[src/rtl/pipe_stage_reg.sv]
// Elastic pipeline-stage register: control vector + payload across a stage boundary
// with valid/ready handshake, synchronous flush and an optional two-entry skid buffer.
module pipe_stage_reg #(
    parameter int CTRL_W = 8,
    parameter int DATA_W = 128,
    parameter int SKID   = 1
) (
    input  logic              clk,
    input  logic              rst,
    input  logic              in_valid,
    output logic              in_ready,
    input  logic [CTRL_W-1:0] in_ctrl,
    input  logic [DATA_W-1:0] in_data,
    input  logic              flush,
    output logic              out_valid,
    input  logic              out_ready,
    output logic [CTRL_W-1:0] out_ctrl,
    output logic [DATA_W-1:0] out_data,
    output logic [1:0]        count
);

    typedef enum logic [1:0] {
        EMPTY = 2'd0,
        ONE   = 2'd1,
        FULL  = 2'd2
    } state_t;

    logic              inFire;
    logic              outFire;
    logic              headValid;
    logic              readyRaw;
    logic [CTRL_W-1:0] headCtrl;
    logic [DATA_W-1:0] headData;

    assign inFire    = in_valid & in_ready;
    assign outFire   = headValid & out_ready;
    // Reset forces ready high so upstream never sees a stale stall during reset.
    assign in_ready  = readyRaw | rst;
    assign out_valid = headValid;
    assign out_ctrl  = headValid ? headCtrl : '0;
    assign out_data  = headData;

    generate
        if (SKID != 0) begin : gSkid
            state_t            state;
            state_t            stateNext;
            logic              rdyQ;
            logic [CTRL_W-1:0] skidCtrl;
            logic [DATA_W-1:0] skidData;

            always_comb begin
                stateNext = state;
                if (flush) begin
                    stateNext = EMPTY;
                end else begin
                    case (state)
                        EMPTY:   if (inFire) stateNext = ONE;
                        ONE:     if (inFire && !outFire) stateNext = FULL;
                                 else if (!inFire && outFire) stateNext = EMPTY;
                        FULL:    if (outFire) stateNext = ONE;
                        default: stateNext = EMPTY;
                    endcase
                end
            end

            always_ff @(posedge clk) begin
                if (rst) begin
                    state    <= EMPTY;
                    rdyQ     <= 1'b1;
                    headCtrl <= '0;
                    headData <= '0;
                    skidCtrl <= '0;
                    skidData <= '0;
                end else begin
                    state <= stateNext;
                    // Registered ready: looks only at the next state, never at out_ready directly.
                    rdyQ  <= (stateNext != FULL);
                    if (!flush) begin
                        case (state)
                            EMPTY: begin
                                if (inFire) begin
                                    headCtrl <= in_ctrl;
                                    headData <= in_data;
                                end
                            end
                            ONE: begin
                                if (inFire && outFire) begin
                                    headCtrl <= in_ctrl;
                                    headData <= in_data;
                                end else if (inFire) begin
                                    skidCtrl <= in_ctrl;
                                    skidData <= in_data;
                                end
                            end
                            FULL: begin
                                if (outFire) begin
                                    headCtrl <= skidCtrl;
                                    headData <= skidData;
                                end
                            end
                            default: ;
                        endcase
                    end
                end
            end

            assign headValid = (state != EMPTY);
            assign readyRaw  = rdyQ;
            assign count     = state;
        end else begin : gPlain
            logic validQ;

            always_ff @(posedge clk) begin
                if (rst) begin
                    validQ   <= 1'b0;
                    headCtrl <= '0;
                    headData <= '0;
                end else if (flush) begin
                    validQ <= 1'b0;
                end else if (inFire) begin
                    validQ   <= 1'b1;
                    headCtrl <= in_ctrl;
                    headData <= in_data;
                end else if (outFire) begin
                    validQ <= 1'b0;
                end
            end

            assign headValid = validQ;
            assign readyRaw  = ~validQ | out_ready;
            assign count     = {1'b0, validQ};
        end
    endgenerate

endmodule

[config.mk]
export PLATFORM = ihp-sg13g2
export DESIGN_NAME = pipe_stage_reg
export DESIGN_NICKNAME = d
export VERILOG_FILES = /design/src/rtl/pipe_stage_reg.sv
export SDC_FILE = /design/constraint.sdc
export NUM_CORES = 1
export LEC_CHECK = 0
export BUFFER_PORTS_ARGS = -buffer_cell sg13g2_buf_2
export CAP_MARGIN = 20
export CORE_ASPECT_RATIO = 0.7
export CORE_MARGIN = 17
export CORE_UTILIZATION = 57
export CTS_BUF_LIST = sg13g2_buf_4 sg13g2_buf_8 sg13g2_buf_16
export DETAILED_ROUTE_END_ITERATION = 10
export GPL_TIMING_DRIVEN = 0
export PLACE_DENSITY = 0.89
export SETUP_SLACK_MARGIN = 0.02
export SYNTH_ARGS = -nofsm -noshare
export SYNTH_HDL_FRONTEND = slang
export SYNTH_SLANG_ARGS = --single-unit
[constraint.sdc]
create_clock -name clk -period 1.2 [get_ports clk]
set_input_delay 0.12 -clock clk [delete_from_list [all_inputs] [get_ports clk]]
set_output_delay 0.12 -clock clk [all_outputs]
set_load 0.1 [all_outputs]
; Yosys cells after proc, flatten, opt, wreduce, memory -nomap -nowiden
; Index checks and enable logic that the tools add are counted.
[op_classes]
eq_ne = 6
bitwise_logic = 5
mul = 0
shift = 0
n_reduce_logical = 10
add_sub_neg = 0
div_mod_pow = 0
mux = 15
order_cmp = 0
[op_table]
columns = cell, n
row1 = $mux 128, 3
row2 = $pmux 128 s3, 1
row3 = $mux 8, 4
row4 = $pmux 8 s3, 1
row5 = $mux 2, 5
row6 = $ne 2x2->1 const B, 4
row7 = $pmux 2 s3, 1
row8 = $reduce_and 5->1, 1
row9 = $reduce_and 4->1, 1
row10 = $logic_and 1x1->1, 3
row11 = $reduce_bool 3->1, 1
row12 = $and 1x1->1, 2
row13 = $eq 2x1->1 const B, 1
row14 = $eq 2x2->1 const B, 1
row15 = $logic_not 1->1, 2
row16 = $logic_not 2->1, 1
row17 = $not 1->1, 2
row18 = $reduce_bool 2->1, 1
row19 = $or 1x1->1, 1
[word_totals]
romBits = 0
word_cells = 42
memories = 0
regBits = 275
ramBits = 0
latchBits = 0

; Longest topological paths before layout
; Gate-level depths: netlist of run 1.
[logic_depth]
ltp_word = 9
ltp_mapped = 9
depth_no_buf = 5

; Least setup slack after synthesis of run 1
; Ideal clock, no wire load.
[synth_path]
path_kind = register to register
startpoint = register gSkid.state[1] (netlist: count[1])
endpoint = register gSkid.skidCtrl[0]
arrival_time_ns = 1.523
n_path_buf = 3
setup_slack_ns = -0.445
period_less_slack_ns = 1.645
stages_incl_launch_ff = 9
t_required_ns = 1.078
cell_sequence = dfrbpq_1 -> nor2_2 -> inv_2 -> a21oi_1 -> and2_1 -> buf_8 -> buf_16 -> buf_16 -> mux2_1
[synth_via]
elab_chain_len = 5
elab_cells_between_ends = 6
[synth_lines]
columns = item, line_no
row1 = from (decl), 45  ; state_t state;
row2 = from (signal assigned), 75  ; state <= stateNext;
row3 = $reduce_bool 2->1, 107  ; assign headValid = (state != EMPTY);
row4 = via out_valid, 15  ; output logic out_valid,
row5 = $and 1x1->1, 36  ; assign outFire = headValid & out_ready;
row6 = $logic_and 1x1->1, 87  ; if (inFire && outFire) begin
row7 = $not 1->1 (no source line), --
row8 = $reduce_and 4->1 (no source line), --
row9 = to (signal assigned), 91  ; skidCtrl <= in_ctrl;
row10 = to (decl), 48  ; logic [CTRL_W-1:0] skidCtrl;
; The timed path passes the listed nets, and every way through them passes these cells.
; A chain may end at the register's enable or synchronous reset.

; Worst setup path after layout of run 1
[layout_path]
startpoint = register gSkid.state[1] (netlist: count[1])
endpoint = register headData[25] (netlist: out_data[25])
[layout_via]
elab_chain_len = 5
elab_cells_between_ends = 12
[layout_lines]
columns = item, line_no
row1 = $reduce_bool 2->1, 107
row2 = $and 1x1->1, 36
row3 = $logic_and 1x1->1, 87
row4 = $ne 2x2->1 (no source line), --
row5 = $reduce_and 5->1 (no source line), --
row6 = to (signal assigned), 83  ; headData <= in_data;
row7 = to (signal assigned), 89  ; headData <= in_data;
row8 = to (signal assigned), 98  ; headData <= skidData;
row9 = to (decl), 33  ; logic [DATA_W-1:0] headData;
; Parallel ways exist; a longest one is shown, timed or not.

==> results of run 1 <==
layout make-up:
| cell class | instances | area (um^2) | share of cell area, % |
|---|---|---|---|
| Clock buffer | 50 | 2070 | 5.45 |
| Multi-Input combinational cell | 847 | 10700 | 28.1 |
| Sequential cell | 275 | 13500 | 35.4 |
| Inverter | 139 | 762 | 2.00 |
| Tie cell | 275 | 2000 | 5.25 |
| Timing Repair Buffer | 464 | 6630 | 17.4 |
| Buffer | 120 | 2380 | 6.26 |
cell usage after synthesis (3+ instances only):
master    number
nor2_1       145
o21ai_1        4
buf_8         29
inv_1        138
buf_2         42
buf_1         45
mux2_1       272
dfrbpq_1     275
nor2b_1      275
a221oi_1     137
nor3_1         3
nand2b_1       3
buf_4          3
buf_16         5
per-layer routing:
metal	track usage (%)	share of wire [%]
Metal4	0.940	7.3
Metal2	36.5	52
Metal5	0	0.12
Metal3	20.8	40
per-stage QoR:
step	TNS, ns	setup WS, ns	std cells
floorplan	-25.37	-0.191	1660
global placement	-2.67	-0.0698	1938
detailed placement	-225.46	-1.43	2060
CTS	-49.59	-0.337	2151
global route	-91.90	-0.463	2170
finish	-71.79	-0.413	2170
state kept, by name (all words and copies together) (netlist names):
register and cells:
gSkid.skidData 128, gSkid.rdyQ 1, gSkid.skidCtrl 8, count 2, out_data 128, headCtrl 8
what timing repair did:
item | 4_1_cts | 5_1_grt
gates cloned | 0 | 0
gates resized for setup | 262 | 112
hold buffers | 1 | 0
endpoints found under the setup margin | 281 | 282
setup buffers | 40 | 28
hold endpoints to repair | 1 | 0
pin swaps | 57 | 51
cells by family after synthesis:
group,synth area share (%)
other,0.0273
flip-flops,50.7
multiplexers,18.6
AND/OR/NAND/NOR,13.9
AO/OA/AOI/OAI,7.66
buffers and inverters,9.12
power breakdown:
part | internal, uW | switching (uW) | total, uW
Clock | 5500 | 2870 | 8370
Combinational | 1360 | 2180 | 3540
Sequential | 12900 | 143 | 13000
critical path, stage by stage, from the launching register on:
cell and delay, ns:
dfrbpq_2 0.20, buf_8 0.09, buf_16 0.07, nor2b_2 0.08
o21ai_1 0.13, nand3b_1 0.16, buf_8 0.12, buf_16 0.08
buf_8 0.08, buf_16 0.07, buf_16 0.07, a221oi_1 0.25
path summary, 6_finish.rpt:
| kind | endpoint | slack (ns) | start | cells past startpoint |
|---|---|---|---|---|
| max | out_data[25]$_SDFFE_PP0P_ | -0.41 | count[1]$_SDFF_PP0_ | 11 |
| min | gSkid.skidData[5]$_SDFFE_PP0P_ | 0.08 | in_data[5] | 3 |
| max reg2reg | out_data[25]$_SDFFE_PP0P_ | -0.41 | count[1]$_SDFF_PP0_ | 11 |
| min reg2reg | out_data[82]$_SDFFE_PP0P_ | 0.30 | out_data[82]$_SDFFE_PP0P_ | 2 |
==> results.md, run 1 <==
- Status: complete, but fails checks
- Tot Pwr: around 25000 uW
- Vias in the first global route: ~13000
- Yosys warns: 1
- Iter 0 DRT Violations: 1038
- RSZ-0062 raised after global routing: true
- Final hold violation count: 0
- WL/cell: about 33 um
- Peak supply drop: about 17 mV
- Yosys top cell area share: 50.7%
- Fmax: 620 MHz
- Die Area: 62600 um^2
- Register bit count reported by yosys: 275
- Die Y: between 200 and 250 um
- Synth Cell Area: 26500 um^2
- Max-slew violation count: 0
- Worst Path Arrival: 1.72 ns
- Worst Hold Class: in2reg
- DR vias/cell: 6.13
- First-pass GRT wire length: between 100 and 150 mm
- Top Ports: 281
- Crit path kind: reg2reg
- GRT Overall Usage: 14.1%
- Final core occ: 83.2%
- Reg clk slew, reported paths: 0.03 ns
- GRT overflow: 0
- Final period utilization: 134%
- Final #Nets: 2307
- Distinct cells, synth: 24
- Sink Count: 275
- Number of inserted diodes: 0
- Leakage: about 0.9 uW
- Clock root cell: buf_8
- # port buffers: roughly 280
- Clk buf depth: 3
- Pin count of the biggest net entering global routing: 9
- Main area contributors after synthesis: dfrbpq_1 51%, mux2_1 19%, nor2b_1 9.4%
- CP endpoint kind: flop
- Max-fanout violation count: 0
- CTS tree: done
- Detail Placement HPWL: 47.7 mm
- Worst skew pair latency: a little over 0.3 ns
- Worst hold margin: 0.0775 ns
- CP startpoint kind: flop
- Initial core utilization: 58.1%
- Vias: 13300
- PwrDens: 656 nW/um^2
- Setup WS post-layout: -0.413 ns
- Cells after Synth: 1386
- Most common cell after layout, fill and taps aside: buf_2
- Antenna viol nets, final: 0
- DR WL Metal4: 5.30 mm
- Sequential area share after synthesis: 50.7%
- DR DRC count: 0
- Metal3 wire len: 29.1 mm
- Routability cong.: ~0.55
- Critical Path RT: between 1 and 1.5 ns
- Antenna violations before repair: 0
- Cell accounting for the most synthesized area: dfrbpq_1
- Core area: 45700 um^2
- Failing checks: setup timing
- # setup viols final: 280
- N_taps: 0
- Slew HR: 86.5%
- FILL cells: 1413
- Die width: a little under 300 um
- Post-route minimum period: 1.61 ns
- Worst Tran Pin Value: 0.340 ns
- Drt first pass iters: 5
- Post-DP Area: 32400 um^2
- Final wirelength: 72.5 mm
- Mean Syn Cell Area: ~19 um^2
- Metal2 WL: 38.0 mm
- Final Cell Area: 38000 um^2
- Ys flop type: dfrbpq_1
- P&R area growth vs syn: 43.2%
- CTS Buf Count: 44
- H-tree depth: 3
- Rows: 47
- Share of layout cells above drive strength 1: approximately 25%
- Worst-path fanout max: 8
- Most frequent cells in the layout: 305 x buf_2, 275 x tiehi, 273 x nor2b_1, 272 x mux2_1, 272 x dfrbpq_1
- Final Skew: 0.00816 ns
- Max cap viols: 0
Note: power is estimated with default switching activity, not from simulation.
==> run 2, diff against run 1 <==
==> constraint.sdc (replaced) <==
create_clock -name clk -period 1.2 [get_ports clk]
set_input_delay 0.12 -clock clk [delete_from_list [all_inputs] [get_ports clk]]
set_output_delay 0.12 -clock clk [all_outputs]
set_load 0.02 [all_outputs]
==> results.md, run 2 (same netlist as run 1, synthesis figures left out) <==
- H-tree depth: 3
- Worst Hold Class: in2reg
- Detail Placement HPWL: 48.9 mm
- Max-slew violation count: 0
- # setup viols final: between 200 and 300
- Final wirelength: 67.5 mm
- Iter 0 DRT Violations: 855
- DR DRC count: 0
- Setup TNS: -50.55 ns
- Leakage: 0.930 uW
- Top Ports: roughly 280
- First-pass GRT wire length: 98.8 mm
- Cells on worst reg2reg path: 12
- CTS tree: done
- Pin count of the biggest net entering global routing: 9
- Number of inserted diodes: 0
- Status: complete, but fails checks
- Max cap viols: 0
- Worst Path Arrival: 1.70 ns
- Setup WS post-layout: -0.345 ns
- Final Cell Area: 36800 um^2
- Most frequent cells in the layout: 336 x buf_2, 275 x tiehi, 274 x nor2b_1, 273 x dfrbpq_1, 272 x mux2_1
- Max-fanout violation count: 0
- Sequential share of power: between 50% and 60%
- Antenna violations before repair: 0
- Post-DP Area: 31900 um^2
- Rows: 47
- Vias: approximately 13000
- Clock root cell: buf_8
- Sw Share: roughly 18%
- Clock power share: 35.1%
- FILL cells: around 1600
- Die Area: 62600 um^2
- Slew HR: 85.8%
- Worst Tran Pin Value: between 0.3 and 0.4 ns
- Crit path kind: reg2reg
- Failing checks: setup timing
- Psw: 4230 uW
- Most common cell after layout, fill and taps aside: buf_2
- Fmax: 647 MHz
- Final hold violation count: 0
- Sink Count: 275
- Hold Path Stages: 3
- Combinational power share: 10.1%
- Clk buf depth: 3
- RSZ-0062 raised after global routing: true
- Drt first pass iters: 5
- CP endpoint kind: flop
- Die width: around 290 um
- Internal power: 19600 uW
- Critical Path RT: 1.35 ns
- Routability cong.: 0.549
- WL/cell: 31.4 um
- # port buffers: 278
- N_taps: 0
- Worst-path fanout max: 8
- Worst skew pair latency: 0.31 ns
- GRT Overall Usage: 13.5%
- Final period utilization: 129%
- Final #Nets: 2290
- Core area: 45700 um^2
- Share of layout cells above drive strength 1: 23.7%
- Final Skew: 0.00742 ns
- DR vias/cell: 5.86
- CP startpoint kind: flop
- Initial core utilization: 58.1%
- CTS Buf Count: 44
- GRT overflow: 0
- Worst hold margin: 0.0797 ns
- Antenna viol nets, final: 0
- Die Y: 215 um
- Final core occ: between 80 and 90%
- PwrDens: 647 nW/um^2
- Reg clk slew, reported paths: approximately 0.030 ns
- P&R area growth vs syn: 38.6%
- Post-route minimum period: ~1.5 ns
- Peak supply drop: 15.4 mV
- Vias in the first global route: 13300
[run 2: what timing repair did]
action / in CTS / in global routing
setup buffers: 29 / 27
pin swaps: 85 / 43
hold buffers: 1 / 0
endpoints found under the hold margin: 1 / 0
endpoints found under the setup margin: 269 / 271
resized for setup: 238 / 54
[run 2: final cells by class]
type	count	area (um^2)	area share [%]
Sequential cell	275	13500	36.6
Multi-Input combinational cell	847	10700	29.0
Clock buffer	50	2070	5.63
Timing Repair Buffer	452	6100	16.6
Inverter	139	758	2.06
Tie cell	275	2000	5.43
Buffer	115	1730	4.71
[run 2: through the flow]
step,power [uW],std cells,setup WS [ns]
final,23800,2153,-0.345
after global routing,24300,2153,-0.401
after CTS,23600,2137,-0.240
after detailed placement,15100,2060,-1.22
after global placement,15000,1938,-0.0664
after floorplan,14300,1660,0.0330
[run 2: worst max-delay path: stages, from the launching register on]
cell	delay, ns
dfrbpq_2	0.19
buf_8	0.08
buf_16	0.07
nor2b_2	0.08
o21ai_1	0.14
nand3b_1	0.16
buf_4	0.12
buf_16	0.08
buf_16	0.08
buf_16	0.07
buf_16	0.07
buf_16	0.07
a221oi_1	0.17
[run 2: layer usage]
metal	track usage, %	vias up	routed length, um
Metal1	-	6182	-
Metal3	21.1	519	28300
Metal4	0.912	6	3770
Metal2	33.6	5914	35400
Metal5	0	-	12
[run 2: power groups by stage]
stage	clock network, uW	logic [uW]	registers, uW
after floorplan	0	1040	13200
after global placement	0	1860	13100
after detailed placement	0	2000	13100
after CTS	8350	2280	13000
after global routing	8710	2580	13000
final	8350	2410	13000
[run 2: final timing paths]
| check | from | end | slack [ns] |
|---|---|---|---|
| worst max register to register | count[1]$_SDFF_PP0_ | out_data[94]$_SDFFE_PP0P_ | -0.34 |
| worst min register to register | out_data[33]$_SDFFE_PP0P_ | out_data[33]$_SDFFE_PP0P_ | 0.31 |
| worst max-delay path | count[1]$_SDFF_PP0_ | out_data[94]$_SDFFE_PP0P_ | -0.34 |
| worst min-delay path | in_data[93] | gSkid.skidData[93]$_SDFFE_PP0P_ | 0.08 |
==> run 3, diff against run 2 <==
- GPL_TIMING_DRIVEN: 0 -> unset
- PLACE_DENSITY: 0.89 -> 0.83
==> results.md, run 3 (same netlist as run 1, synthesis figures left out) <==
- Vias: 11900
- Final hold violation count: 0
- Dpl ws: -0.133 ns
- Worst Hold Class: in2reg
- # port buffers: 280
- Slowest stage cell, crit path: dfrbpq_2
- Max-fanout violation count: 0
- CP startpoint kind: flop
- Critical Path RT: approximately 1.4 ns
- RSZ-0062 raised after global routing: true
- GRT Overall Usage: 11.7%
- Core area: 45700 um^2
- First-pass GRT wire length: 86.9 mm
- P&R area growth vs syn: 37.3%
- Buf+Inv Stages, Crit Path: 4
- Max-slew violation count: 0
- CP endpoint kind: flop
- H-tree depth: 3
- Drt first pass iters: 5
- Setup WS post-layout: -0.123 ns
- Worst-path fanout max: 7
- Antenna violations before repair: 0
- Metal2 WL: 32.9 mm
- Sink Count: between 200 and 300
- GRT overflow: 0
- Worst Path Arrival: between 1 and 1.5 ns
- Peak supply drop: 20.6 mV
- Post-route minimum period: around 1.3 ns
- Final wirelength: just under 60 mm
- PwrDens: 649 nW/um^2
- DR DRC count: 0
- Most frequent cells in the layout: 304 x buf_2, 275 x tiehi, 273 x nor2b_1, 273 x dfrbpq_1, 272 x mux2_1
- Final Skew: 0.00984 ns
- Leakage: 0.939 uW
- Worst hold margin: 0.0761 ns
- Iter 0 DRT Violations: 668
- Worst path max stage delay: 0.21 ns
- Die width: 292 um
- Rows: 47
- Die Area: 62600 um^2
- N_taps: 0
- DR vias/cell: 5.61
- Clock root cell: buf_8
- Slew HR: 90.4%
- Number of inserted diodes: 0
- Die Y: between 200 and 250 um
- Fmax: 756 MHz
- Metal3 wire len: roughly 24 mm
- Setup TNS: -7.43 ns
- Failing checks: setup timing
- Pin count of the biggest net entering global routing: 9
- Routability cong.: 0.546
- CTS Buf Count: 44
- Final period utilization: 110%
- Vias in the first global route: 12400
- Final #Nets: around 2300
- Detail Placement HPWL: 43.2 mm
- Max cap viols: 0
- CTS tree: done
- Share of layout cells above drive strength 1: 23.5%
- Status: complete, but fails checks
- Top Ports: 281
- Worst Tran Pin Value: 0.241 ns
- Crit path kind: reg2reg
- Antenna viol nets, final: 0
- # setup viols final: 173
- FILL cells: between 1500 and 2000
- Initial core utilization: 58.1%
- Reg clk slew, reported paths: roughly 0.030 ns
- Most common cell after layout, fill and taps aside: buf_2
- WL/cell: 27.7 um
- Worst skew pair latency: ~0.31 ns
- Top cell by count, worst path: buf_16
- CP delay by family, top: buffers and inverters
- R2R setup slack: -0.12 ns
- CP Cell Sequence: nor2b_2 > o21ai_1 > nand3b_1 > buf_8 > buf_16 > buf_16 > buf_1 > a221oi_1
- Clk buf depth: 3
- DR WL Metal4: 1.88 mm
==> run 3: path summary, 6_finish.rpt <==
check                                               start                               to  cells past startpoint
worst max-delay path                  count[1]$_SDFF_PP0_       out_data[111]$_SDFFE_PP0P_                      8
worst min register to register  out_data[18]$_SDFFE_PP0P_        out_data[18]$_SDFFE_PP0P_                      2
worst max register to register        count[1]$_SDFF_PP0_       out_data[111]$_SDFFE_PP0P_                      8
worst min-delay path                          in_data[73]  gSkid.skidData[73]$_SDFFE_PP0P_                      3
==> run 3: stage by stage <==
step,util (%),instance area (um^2),std cells,power (uW)
after detailed placement,70.3,32100,2030,15100
final,79.7,36400,2121,23700
after global routing,79.7,36400,2121,24300
after global placement,70.3,32100,2030,15000
after floorplan,-,28500,1660,14300
after CTS,78.1,35700,2107,23500
==> run 3: worst min-delay path, stage by stage <==
cell     delay [ns]
buf_2          0.06
nor2b_1        0.07
mux2_1         0.10
==> run 3: layout make-up <==
type | count | area, um^2 | area share, %
sequential | 275 | 13500 | 37.0
tie | 275 | 2000 | 5.48
inverter | 139 | 758 | 2.08
multi-input combinational | 847 | 10700 | 29.4
timing repair buffer | 535 | 7420 | 20.4
clock buffer | 50 | 2070 | 5.68
==> run 3: repair_timing <==
item / 4_1_cts / 5_1_grt
setup buffers: 26 / 15
endpoints found under the setup margin: 227 / 278
hold endpoints to repair: 1 / 0
hold buffers: 1 / 0
gates resized for setup: 102 / 57
pin swaps: 44 / 105
gates cloned: 0 / 0
==> run 3: per-layer routing <==
metal	global-route usage, %	up-vias	share of wire (%)
Metal1	-	6109	-
Metal2	30.0	5509	56
Metal3	17.7	283	41
Metal4	0.466	0	3.2
Metal5	0	-	0
==> run 3: power breakdown <==
group	total, uW	switching [uW]	internal (uW)
Clock	8290	2790	5490
Combinational	2360	1160	1210
Sequential	13000	131	12900
